**config.mk**
```make
export PLATFORM = asap7
export DESIGN_NAME = riscv_mem_arbiter
export DESIGN_NICKNAME = d
export VERILOG_FILES = /design/src/rtl/riscv_mem_arbiter.sv
export SDC_FILE = /design/constraint.sdc
export NUM_CORES = 1
export LEC_CHECK = 0
export BUFFER_PORTS_ARGS = -buffer_cell BUFx2_ASAP7_75t_R
export CORE_ASPECT_RATIO = 0.7
export CORE_UTILIZATION = 35
export CORNER = BC
export DETAILED_ROUTE_END_ITERATION = 6
export PLACE_DENSITY = 0.66
export SLEW_MARGIN = 15
export SYNTH_ARGS = -nofsm -noshare
export SYNTH_HDL_FRONTEND = slang
export SYNTH_SLANG_ARGS = --single-unit
```
**constraint.sdc**
```tcl
# times in ps, capacitances in fF
create_clock -name clk -period 177 [get_ports clk]
set_clock_uncertainty 10 [all_clocks]
set_input_delay 8.85 -clock clk [delete_from_list [all_inputs] [get_ports clk]]
set_output_delay 8.85 -clock clk [all_outputs]
set_load 0.5 [all_outputs]
```
**src/rtl/riscv_mem_arbiter.sv**
```systemverilog
// Unified memory-port arbiter for the 5-stage core. The IF stage and the MEM stage
// share one req/gnt/rvalid bus, with one transaction outstanding at a time. MEM has
// priority over IF. IF is forced through after STARVE_LIMIT consecutive losses.
// A winning fetch is presented on the bus as a full-word read (we=0, be=4'hF, wdata=0).
module riscv_mem_arbiter #(
  parameter int unsigned XLEN         = 32,
  parameter int unsigned STARVE_LIMIT = 4
) (
  input  logic            clk,
  input  logic            reset,
  input  logic            if_req,
  input  logic [XLEN-1:0] if_addr,
  input  logic            if_kill,
  output logic            if_rvalid,
  output logic [XLEN-1:0] if_rdata,
  output logic            if_stall,
  input  logic            mem_req,
  input  logic            mem_we,
  input  logic [3:0]      mem_be,
  input  logic [XLEN-1:0] mem_addr,
  input  logic [XLEN-1:0] mem_wdata,
  output logic            mem_rvalid,
  output logic [XLEN-1:0] mem_rdata,
  output logic            mem_stall,
  output logic            bus_req,
  output logic            bus_we,
  output logic [3:0]      bus_be,
  output logic [XLEN-1:0] bus_addr,
  output logic [XLEN-1:0] bus_wdata,
  input  logic            bus_gnt,
  input  logic            bus_rvalid,
  input  logic [XLEN-1:0] bus_rdata
);

  typedef enum logic [1:0] {IDLE, ISSUE, WAIT_RSP} state_t;

  localparam int unsigned CNT_W = (STARVE_LIMIT > 0) ? $clog2(STARVE_LIMIT + 1) : 1;
  localparam logic [CNT_W-1:0] CNT_MAX = CNT_W'(STARVE_LIMIT);

  state_t           state, state_nxt;
  logic             owner_mem;
  logic             killed;
  logic [CNT_W-1:0] starve_cnt;
  logic             starved, if_wins, any_req, rsp;

  // Arbitration decision and response detection
  always_comb begin
    starved = (STARVE_LIMIT != 0) && (starve_cnt == CNT_MAX);
    if_wins = if_req && (!mem_req || starved);
    any_req = if_req || mem_req;
    rsp     = (state == WAIT_RSP) && bus_rvalid;
  end

  // Next-state logic for the single-transaction sequencer
  always_comb begin
    state_nxt = state;
    case (state)
      IDLE:     if (any_req)    state_nxt = ISSUE;
      ISSUE:    if (bus_gnt)    state_nxt = WAIT_RSP;
      WAIT_RSP: if (bus_rvalid) state_nxt = IDLE;
      default:                  state_nxt = IDLE;
    endcase
  end

  // Response routing and stalls; a kill arriving with the response still suppresses it
  always_comb begin
    if_rvalid  = rsp && !owner_mem && !killed && !if_kill;
    mem_rvalid = rsp && owner_mem;
    if_rdata   = bus_rdata;
    mem_rdata  = bus_rdata;
    if_stall   = if_req && !if_rvalid;
    mem_stall  = mem_req && !mem_rvalid;
  end

  // State register
  always_ff @(posedge clk or posedge reset) begin
    if (reset) state <= IDLE;
    else       state <= state_nxt;
  end

  // Bus request register, owner, kill flag and IF starvation counter
  always_ff @(posedge clk or posedge reset) begin
    if (reset) begin
      bus_req    <= 1'b0;
      bus_we     <= 1'b0;
      bus_be     <= '0;
      bus_addr   <= '0;
      bus_wdata  <= '0;
      owner_mem  <= 1'b0;
      killed     <= 1'b0;
      starve_cnt <= '0;
    end else begin
      case (state)
        IDLE: begin
          if (any_req) begin
            bus_req   <= 1'b1;
            owner_mem <= !if_wins;
            if (if_wins) begin
              bus_we    <= 1'b0;
              bus_be    <= '1;
              bus_addr  <= if_addr;
              bus_wdata <= '0;
            end else begin
              bus_we    <= mem_we;
              bus_be    <= mem_be;
              bus_addr  <= mem_addr;
              bus_wdata <= mem_wdata;
            end
          end
          if (if_req) begin
            if (if_wins)                   starve_cnt <= '0;
            else if (starve_cnt != CNT_MAX) starve_cnt <= starve_cnt + CNT_W'(1);
          end
        end
        ISSUE: if (bus_gnt) bus_req <= 1'b0;
        default: ;
      endcase
      // Clearing on response doubles as "cleared on IDLE entry"
      if (rsp)
        killed <= 1'b0;
      else if ((state != IDLE) && !owner_mem && if_kill)
        killed <= 1'b1;
    end
  end

endmodule
```
==> results.json, run 1 <==
{
  "cap_violations": 0,
  "drv_slew": 0,
  "holdPathEnd": "starve_cnt[0]",
  "ant_nets": 0,
  "clkPwrFrac_pct": 11.8,
  "finalWirelength_um": 2110,
  "fin_util_pct": 61.5,
  "dp_worst_setup_slack_ps": 0.780,
  "drt_first_pass_iters": 4,
  "rr_startpoint": "starve_cnt[0]",
  "place_hpwl_um": 1180,
  "synth_area_per_cell_um2": 0.131,
  "synthToLayoutAreaGrowth_pct": 72.6,
  "sw_frac_of_total_pct": 35.5,
  "grt_setup_unrepaired": "yes",
  "hold_path_depth": 5,
  "cts_tree": "done",
  "grt_pass1_wl_um": 2680,
  "diodes": 0,
  "synth_seq_cells": 77,
  "crit_family": "simple AND/OR/NAND/NOR gates",
  "hold_ws_ps": 1.88,
  "remaining_drc_errors": 0,
  "cts.sinks": 77,
  "initial_utilization_pct": 35.6,
  "ys_warn_count": 1,
  "htree_levels": 3,
  "boundaryPins": 278,
  "sequentialPowerShare_pct": 31.3,
  "p_sw_mw": 1.46,
  "setup_viol": 39,
  "num_rows": 41,
  "vias_per_cell": 5.95,
  "drive_above_1_share_pct": 60.2,
  "die_x_um": 18.1,
  "cp.required_ps": 158,
  "power.internal_mw": 2.65,
  "die-area_um2": 239,
  "netlist_area_um2": 63.3,
  "place_congestion": 0.557,
  "clkTransAtPathRegs_ps": 19,
  "period_needed_ps": 196,
  "core_um2": 178,
  "wire_per_inst_um": 1.88,
  "hold_path.class": "input pin to flip-flop",
  "crit_chain": "BUFx3 -> INVx3 -> OR3x2 -> NOR2x1 -> NOR2x1 -> BUFx3",
  "power_frac_comb_pct": 56.9,
  "fmax_mhz": 5100,
  "synthTopCellsByArea": "DFFASRHQNx1 (46%), BUFx2 (8.9%), INVx1 (7.7%), OAI22x1 (7.6%), OA22x2 (7.4%)",
  "cpPeakStageDelay_ps": 45,
  "synthesis.instances": 484,
  "io_buffer_count": 181,
  "critPathKind": "flip-flop to primary output",
  "ys_seq_area_share_pct": 46.1,
  "tightest_slew_ps": 61.2,
  "violations": "setup timing",
  "slew-limit-headroom_pct": 80.9,
  "synth.distinct_cells": 23,
  "cts_buffers": 9,
  "synth_largest_area_cell": "DFFASRHQNx1",
  "track_usage_pct": 8.59,
  "overflow": 0,
  "root_buffer": "BUFx4",
  "vdd_drop_max_mv": 17.5,
  "grt_pass1_vias": 5587,
  "clk_latency_ps": 48,
  "fin_ws_ps": -19.0,
  "drt-initial-drc-count": 118,
  "hold_path.startpoint": "if_req",
  "reg2regPathDepth": 6,
  "hold_viol": 0,
  "path_max_fanout": 4,
  "synth_top_area_share_pct": 46.1,
  "power_density_mw_per_mm2": 37700,
  "outcome": "finished with violations",
  "end_kind": "primary output",
  "clockBufferDepth": 2,
  "grt_max_degree": 24,
  "nets": 1179,
  "worstSetupStartpointType": "flip-flop",
  "die_h_um": 13.2,
  "crit_buf_inv": 3,
  "vias": 6697,
  "worstPathArrival_ps": 177,
  "cp_slowest_cell": "DFFASRHQNx1",
  "p_leak_nw": 55.4,
  "fin_crit_sh_pct": 111,
  "r2r_setup_slack_ps": -12,
  "rr_endpoint": "bus_addr[26]"
}
-- logic make-up after synthesis --
| family | after synthesis | share of synthesized area, % |
|---|---|---|
| xor gates and xnor gates | 1 | 0.254 |
| DFF | 77 | 46.1 |
| and+or+nand+nor | 88 | 12.2 |
| AOI/OAI and AO/OA | 114 | 22.2 |
| other | 1 | 0.0691 |
| buffers and inverters | 203 | 19.1 |
-- registers in the layout, summed over array words and instances (netlist names) --
register / count
bus_addr: 32
bus_wdata: 32
bus_be: 4
starve_cnt: 3
state: 2
bus_req: 1
bus_we: 1
killed: 1
owner_mem: 1
-- metrics by stage --
step	instance area, um2	setup TNS (ps)	cells	power, mW
2_1_floorplan	67.5	-114	560	2.63
3_3_place_gp	78.6	0	766	3.13
3_5_place_dp	78.6	0	766	3.16
4_1_cts	93.6	-139	948	3.78
5_1_grt	109	-451	1126	4.25
6_report	109	-265	1126	4.12
-- area by class of cell --
type,count,area (um2)
Tie cell,77,3.37
Sequential cell,77,29.2
Multi-Input combinational cell,203,22.2
Timing Repair Buffer,559,45.2
Inverter,112,4.94
Clock inverter,4,0.335
Fill cell,788,68.3
Tap cell,82,2.39
Clock buffer,12,1.56
-- worst register-to-register path: stages (launching register included) --
cell         delay [ps]
DFFASRHQNx1          44
AND2x2               18
AO32x2               32
BUFx6f               23
BUFx12f              20
AO21x1               18
OA22x2               20
-- cells in the mapped netlist --
cell         instances
AO21x1              36
BUFx6f               5
AND2x2               2
BUFx3                7
AND3x1               3
INVx1              112
NOR2x1              35
OA22x2              32
NAND2x1             37
AO32x1               1
OR2x2                1
OAI22x1             33
AND4x1               3
OA21x2               8
BUFx4f               2
XOR2x2               1
OAI21x1              2
OA211x2              1
AO22x1               1
DFFASRHQNx1         77
OR3x1                7
TIEHIx1              1
BUFx2               77
-- power by group through the flow --
stage,Combinational [mW],Sequential (mW),Clock [mW]
global route,2.44,1.30,0.510
finish,2.34,1.29,0.486
global placement,1.83,1.30,0
detailed placement,1.85,1.31,0
floorplan,1.33,1.30,0
CTS,2.00,1.29,0.491
-- how the worst max path moves through the flow --
stage | startpoint | endpoint | depth (start not counted)
after floorplan | starve_cnt[0] | bus_wdata[0] | 6
after global placement | starve_cnt[0] | bus_wdata[0] | 5
after CTS | state[0] | mem_stall | 6
after global routing | state[0] | mem_stall | 6
after detailed placement | starve_cnt[0] | bus_wdata[8] | 5
final | state[0] | mem_stall | 6
-- routing by layer --
| layer | wire length, um | GRT usage, % |
|---|---|---|
| M7 | 0 | 0 |
| M6 | 9 | 0.569 |
| M5 | 103 | 3.02 |
| M4 | 285 | 4.78 |
| M3 | 1050 | 16.0 |
| M2 | 666 | 18.3 |
-- placed cells by master, fill, tap and decap left out, types with 17 or more instances in the layout --
master / synthesis / layout
AO21x1: 36 / 36
BUFx2: 77 / 490
BUFx3: 7 / 37
BUFx6f: 5 / 17
DFFASRHQNx1: 77 / 77
INVx1: 112 / 110
NAND2x1: 37 / 37
NOR2x1: 35 / 31
OA22x2: 32 / 32
OAI22x1: 33 / 33
TIEHIx1: 1 / 77
-- timing repair --
action                                 in CTS  in global routing
endpoints found under the hold margin      95                 70
setup endpoints to repair                  45                 64
setup buffers                               5                 21
cloned                                      3                  6
resized for setup                          22                 49
pin swaps                                   3                 12
hold buffers                              159                153
Power figures use the tool's default switching activity.
==> run 2, diff against run 1 <==
PLACE_DENSITY = 0.63   (was 0.66)
clock period = 200 ps   (was 177 ps; I/O delays follow)
==> run 2 against run 1 <==
Against the previous run:
- the flow now finishes without violations
- sequential share of layout area up 2.9 points
- final cell count is 7.9% lower
- non-clock buffer count is 88 lower
- die area unchanged
- clock-buffer cell count unchanged
- critical path depth fell by 1
- clock power decreased by 21%
- routed wire length fell by 14%
- flip-flop and latch count unchanged
- register-to-register slack improved by 15 ps
- utilization down 6.0 points
- critical path type is now flip-flop to flip-flop
- critical endpoint is now bus_wdata[7]
- largest power group unchanged
- highest routed layer unchanged
==> results.json, run 2 (synthesized netlist as in run 1, its figures left out) <==
{
  "outcome": "finished clean",
  "wl_m3_um": 819,
  "power_frac_comb_pct": 53.6,
  "nets": 1091,
  "wl_m2_um": 655,
  "cts_buffers": 9,
  "die-area_um2": 239,
  "vdd_drop_max_mv": 12.4,
  "cts_tree": "done",
  "worstPathArrival_ps": 221,
  "boundaryPins": 278,
  "fmax_mhz": 5070,
  "hold_ws_ps": 1.07,
  "drt-initial-drc-count": 159,
  "reg2regPathDepth": 5,
  "setup_viol": 0,
  "hold_path.class": "input pin to asynchronous set/reset pin",
  "fin_tns_setup_ps": 0,
  "layout_common_cells": "BUFx2 (451), INVx1 (111), DFFASRHQNx1 (77), TIEHIx1 (77), NAND2x1 (37)",
  "end_kind": "flip-flop",
  "power.internal_mw": 2.09,
  "htree_levels": 3,
  "path_max_fanout": 22,
  "cts.sinks": 77,
  "die_h_um": 13.2,
  "drv_slew": 0,
  "cp_num_cells": 5,
  "power_density_mw_per_mm2": 33300,
  "rr_startpoint": "state[0]",
  "synthToLayoutAreaGrowth_pct": 55.9,
  "cpPeakStageDelay_ps": 52,
  "grt_pass1_wl_um": 2560,
  "io_buffer_count": 181,
  "initial_utilization_pct": 35.6,
  "finalWirelength_um": 1820,
  "startpoint": "state[0]",
  "grt_pass1_vias": 5290,
  "cp.required_ps": 223,
  "vias": 6096,
  "crit_family": "flip-flops",
  "reg_top3": "bus_addr: 32 flops, bus_wdata: 32 flops, bus_be: 4 flops",
  "track_usage_pct": 8.13,
  "die_x_um": 18.1,
  "place_hpwl_um": 1110,
  "routed-wl-m4_um": 251,
  "p_sw_mw": 1.19,
  "crit_chain": "AND2x2 -> OA21x2 -> BUFx6f -> NAND2x1 -> OAI22x1",
  "period_needed_ps": 197,
  "hold_viol": 0,
  "cap_violations": 0,
  "grt_max_degree": 78,
  "critPathKind": "flip-flop to flip-flop",
  "clkPwrFrac_pct": 11.7,
  "core_um2": 178,
  "mostFrequentLayoutCell": "BUFx2",
  "clk_latency_ps": 48,
  "ant_nets": 0,
  "drive_above_1_share_pct": 55.9,
  "clockBufferDepth": 2,
  "sequentialPowerShare_pct": 34.7,
  "diodes": 0,
  "highest_layer": "M6",
  "overflow": 0,
  "grt_setup_unrepaired": "yes",
  "root_buffer": "BUFx4",
  "clkTransAtPathRegs_ps": 17,
  "rr_endpoint": "bus_wdata[7]",
  "endpoint": "bus_wdata[7]",
  "wire_per_inst_um": 1.75,
  "vias_per_cell": 5.88,
  "num_rows": 41,
  "place_congestion": 0.551,
  "drt_first_pass_iters": 4,
  "sw_frac_of_total_pct": 36.3,
  "slew-limit-headroom_pct": 56.1,
  "cp_slowest_cell": "DFFASRHQNx1",
  "worstSetupStartpointType": "flip-flop",
  "r2r_setup_slack_ps": 3,
  "p_leak_nw": 47.0,
  "remaining_drc_errors": 0,
  "tightest_slew_ps": 141,
  "crit_buf_inv": 1,
  "fin_crit_sh_pct": 98.7
}
-- run 2: cell count changes in the layout (fill, tap and decap cells not counted), moves of 4 or more --
| cell | change |
|---|---|
| NOR2x2 | -4 |
| BUFx2 | -39 |
| NOR2x1 | +4 |
| BUFx6f | -10 |
| BUFx12f | -14 |
| BUFx3 | -24 |
-- run 2: power by group through the flow --
stage          logic (mW)  clock network, mW  registers, mW
2_1_floorplan        1.13                  0           1.15
3_3_place_gp         1.56                  0           1.15
6_report             1.76              0.384           1.14
4_1_cts              1.68              0.395           1.14
5_1_grt              1.84              0.409           1.15
3_5_place_dp         1.58                  0           1.15
-- run 2: worst min path at each step --
stage	startpoint	end	cells past startpoint
CTS	if_addr[3]	bus_addr[3]	3
global placement	bus_rdata[18]	if_rdata[18]	0
floorplan	mem_req	starve_cnt[2]	1
finish	reset	bus_we	5
detailed placement	bus_rdata[18]	if_rdata[18]	0
global route	if_addr[11]	bus_addr[11]	5
-- run 2: routing by layer --
layer	up-vias	GRT usage [%]
M7	-	0
M6	0	0.466
M5	41	2.64
M4	139	4.50
M3	447	14.2
M2	3163	18.8
M1	2306	-
-- run 2: worst min-delay path: stages --
cell and delay (ps):
BUFx2 11, BUFx2 13, BUFx2 14, INVx2 5
BUFx6f 26
-- run 2: cell type report --
type | count | area, um2
clock inverter | 3 | 0.233
tie | 77 | 3.37
multi-input combinational | 203 | 22.0
sequential | 77 | 29.2
timing repair buffer | 471 | 35.2
clock buffer | 12 | 1.40
fill | 847 | 78.9
tap | 82 | 2.39
inverter | 112 | 4.91
-- run 2: timing repair --
action / CTS / global route
pin swaps: 1 / 1
setup endpoints to repair: 2 / 8
endpoints found under the hold margin: 153 / 67
resized for setup: 1 / 2
setup buffers: 0 / 3
hold buffers: 154 / 116
-- run 2: stage by stage --
step | std cells | util, % | power [mW] | setup slack, ps | cell area (um2)
4_1_cts | 918 | 50.6 | 3.21 | -1.48 | 89.8
3_3_place_gp | 750 | 43.4 | 2.71 | 18.5 | 77.1
3_5_place_dp | 750 | 43.4 | 2.73 | 18.3 | 77.1
2_1_floorplan | 560 | - | 2.28 | 11.6 | 66.6
6_report | 1037 | 55.6 | 3.29 | 2.63 | 98.6
5_1_grt | 1037 | 55.6 | 3.41 | -2.99 | 98.6
==> run 3, diff against run 2 <==
SETUP_SLACK_MARGIN = 50.0   (was not set)
==> run 3 against run 2 <==
Against the previous run:
- maximum frequency is 1.6% higher
- worst setup slack better by 3.1 ps
- global-route usage is 1.0 points higher
- die area stayed put
- clock-buffer cell count is 1 higher
- routed wire length is 12% higher
- clock power is 11% higher
- flip-flop and latch count stayed put
- hold slack better by 0.60 ps
- sequential share of layout area is 2.5 points lower
- sequential power hardly changed
- largest power group unchanged
- highest routed layer unchanged
==> results.json, run 3 (synthesized netlist as in run 1, its figures left out) <==
{
  "outcome": "finished clean",
  "remaining_drc_errors": 0,
  "cts_tree": "done",
  "wire_per_inst_um": 1.91,
  "num_rows": 41,
  "die-area_um2": 239,
  "vdd_drop_max_mv": 14.7,
  "endpoint": "if_rvalid",
  "use_m4_pct": 4.33,
  "grt_max_degree": 33,
  "grt-busiest-layer": "M2",
  "initial_utilization_pct": 35.6,
  "fin_crit_sh_pct": 97.1,
  "layout_common_cells": "BUFx2 (438), INVx1 (109), DFFASRHQNx1 (77), TIEHIx1 (77), AO21x1 (36)",
  "hold_viol": 0,
  "mostFrequentLayoutCell": "BUFx2",
  "tightest_slew_ps": 75.4,
  "period_needed_ps": 194,
  "cp.required_ps": 180,
  "hold_path.class": "input pin to flip-flop",
  "htree_levels": 3,
  "end_kind": "primary output",
  "power_density_mw_per_mm2": 35600,
  "grt_setup_unrepaired": "yes",
  "r2r_setup_slack_ps": 6,
  "path_max_fanout": 4,
  "slew-limit-headroom_pct": 76.4,
  "track_usage_pct": 9.15,
  "drive_above_1_share_pct": 60.1,
  "diodes": 0,
  "root_buffer": "BUFx4",
  "grtUsagem3_pct": 17.5,
  "postLayoutCellArea_um2": 108,
  "grt_pass1_vias": 5764,
  "io_buffer_count": 181,
  "die_h_um": 13.2,
  "synthToLayoutAreaGrowth_pct": 70.6,
  "clk_latency_ps": 47,
  "vias": 6406,
  "core_um2": 178,
  "grt_pass1_wl_um": 2830,
  "clkTransAtPathRegs_ps": 18,
  "power.total_mw": 3.84,
  "rr_endpoint": "bus_wdata[5]",
  "overflow": 0,
  "rr_startpoint": "state[0]",
  "cts_buffers": 9,
  "drv_slew": 0,
  "finalWirelength_um": 2040,
  "startpoint": "state[1]",
  "place_congestion": 0.558,
  "m2_usage_pct": 20.1,
  "p_leak_nw": 56.4,
  "die_x_um": 18.1,
  "setup_viol": 0,
  "drt_first_pass_iters": 4,
  "clockBufferDepth": 2,
  "critPathKind": "flip-flop to primary output",
  "vias_per_cell": 5.98,
  "nets": 1125,
  "place_hpwl_um": 1090,
  "cap_violations": 0,
  "cts.sinks": 77,
  "worstPathArrival_ps": 174,
  "placed_area_um2": 77.0,
  "worstSetupStartpointType": "flip-flop",
  "reg2regPathDepth": 8,
  "fmax_mhz": 5150,
  "ant_nets": 0,
  "boundaryPins": 278,
  "reg_top3": "bus_addr: 32 flops, bus_wdata: 32 flops, bus_be: 4 flops",
  "drt-initial-drc-count": 77
}
-- run 3: layer usage --
metal  wire, um  part of all wire, %
M3         1010                   50
M7            0                    0
M4          257                   13
M5          102                  5.0
M6           12                 0.59
M2          658                   32
-- run 3: critical path, cell delays in order, from the launching register on --
cell         delay, ps
DFFASRHQNx1         46
BUFx3               18
OR3x2               27
BUFx3               15
NOR2x1               7
BUFx3               12
-- run 3: worst min-delay path by stage --
stage / from / endpoint / slack (ps) / cells after the start
after global placement: bus_rdata[17] / if_rdata[17] / 10 / 0
after floorplan: mem_req / starve_cnt[2] / 2 / 1
final: mem_we / bus_we / 2 / 6
after detailed placement: bus_rdata[17] / if_rdata[17] / 10 / 0
after CTS: if_addr[16] / bus_addr[16] / -22 / 3
after global routing: mem_wdata[6] / bus_wdata[6] / -0.2 / 6
-- run 3: what timing repair did --
| action | 4_1_cts | 5_1_grt |
|---|---|---|
| endpoints found under the setup margin | 75 | 80 |
| gates resized for setup | 55 | 39 |
| pin swaps | 3 | 12 |
| setup buffers | 20 | 11 |
| hold buffers | 160 | 100 |
| cloned | 15 | 3 |
| hold endpoints to repair | 97 | 64 |
-- run 3: stage by stage --
step	TNS (ps)	setup slack [ps]	utilization (%)	std cells	hold WS (ps)
floorplan	0	20.2	-	560	1.95
global placement	0	16.6	43.4	747	10.0
detailed placement	0	17.2	43.4	747	10.0
CTS	0	6.44	54.9	957	-21.8
global route	-1.82	-1.27	60.8	1071	-0.194
finish	0	5.74	60.8	1071	1.67
-- run 3: where the power goes --
group,internal (mW),switching (mW),total [mW]
sequential,0.988,0.153,1.14
clock,0.220,0.205,0.425
combinational,1.29,0.983,2.28
total,2.50,1.34,3.84
-- run 3: cell type report --
class                      instances  area, um2
tie                               77       3.37
fill                             785       69.6
timing repair buffer             505       42.7
clock buffer                      13       1.69
inverter                         112       4.97
multi-input combinational        203       23.4
sequential                        77       29.2
clock inverter                     2      0.160
tap                               82       2.39
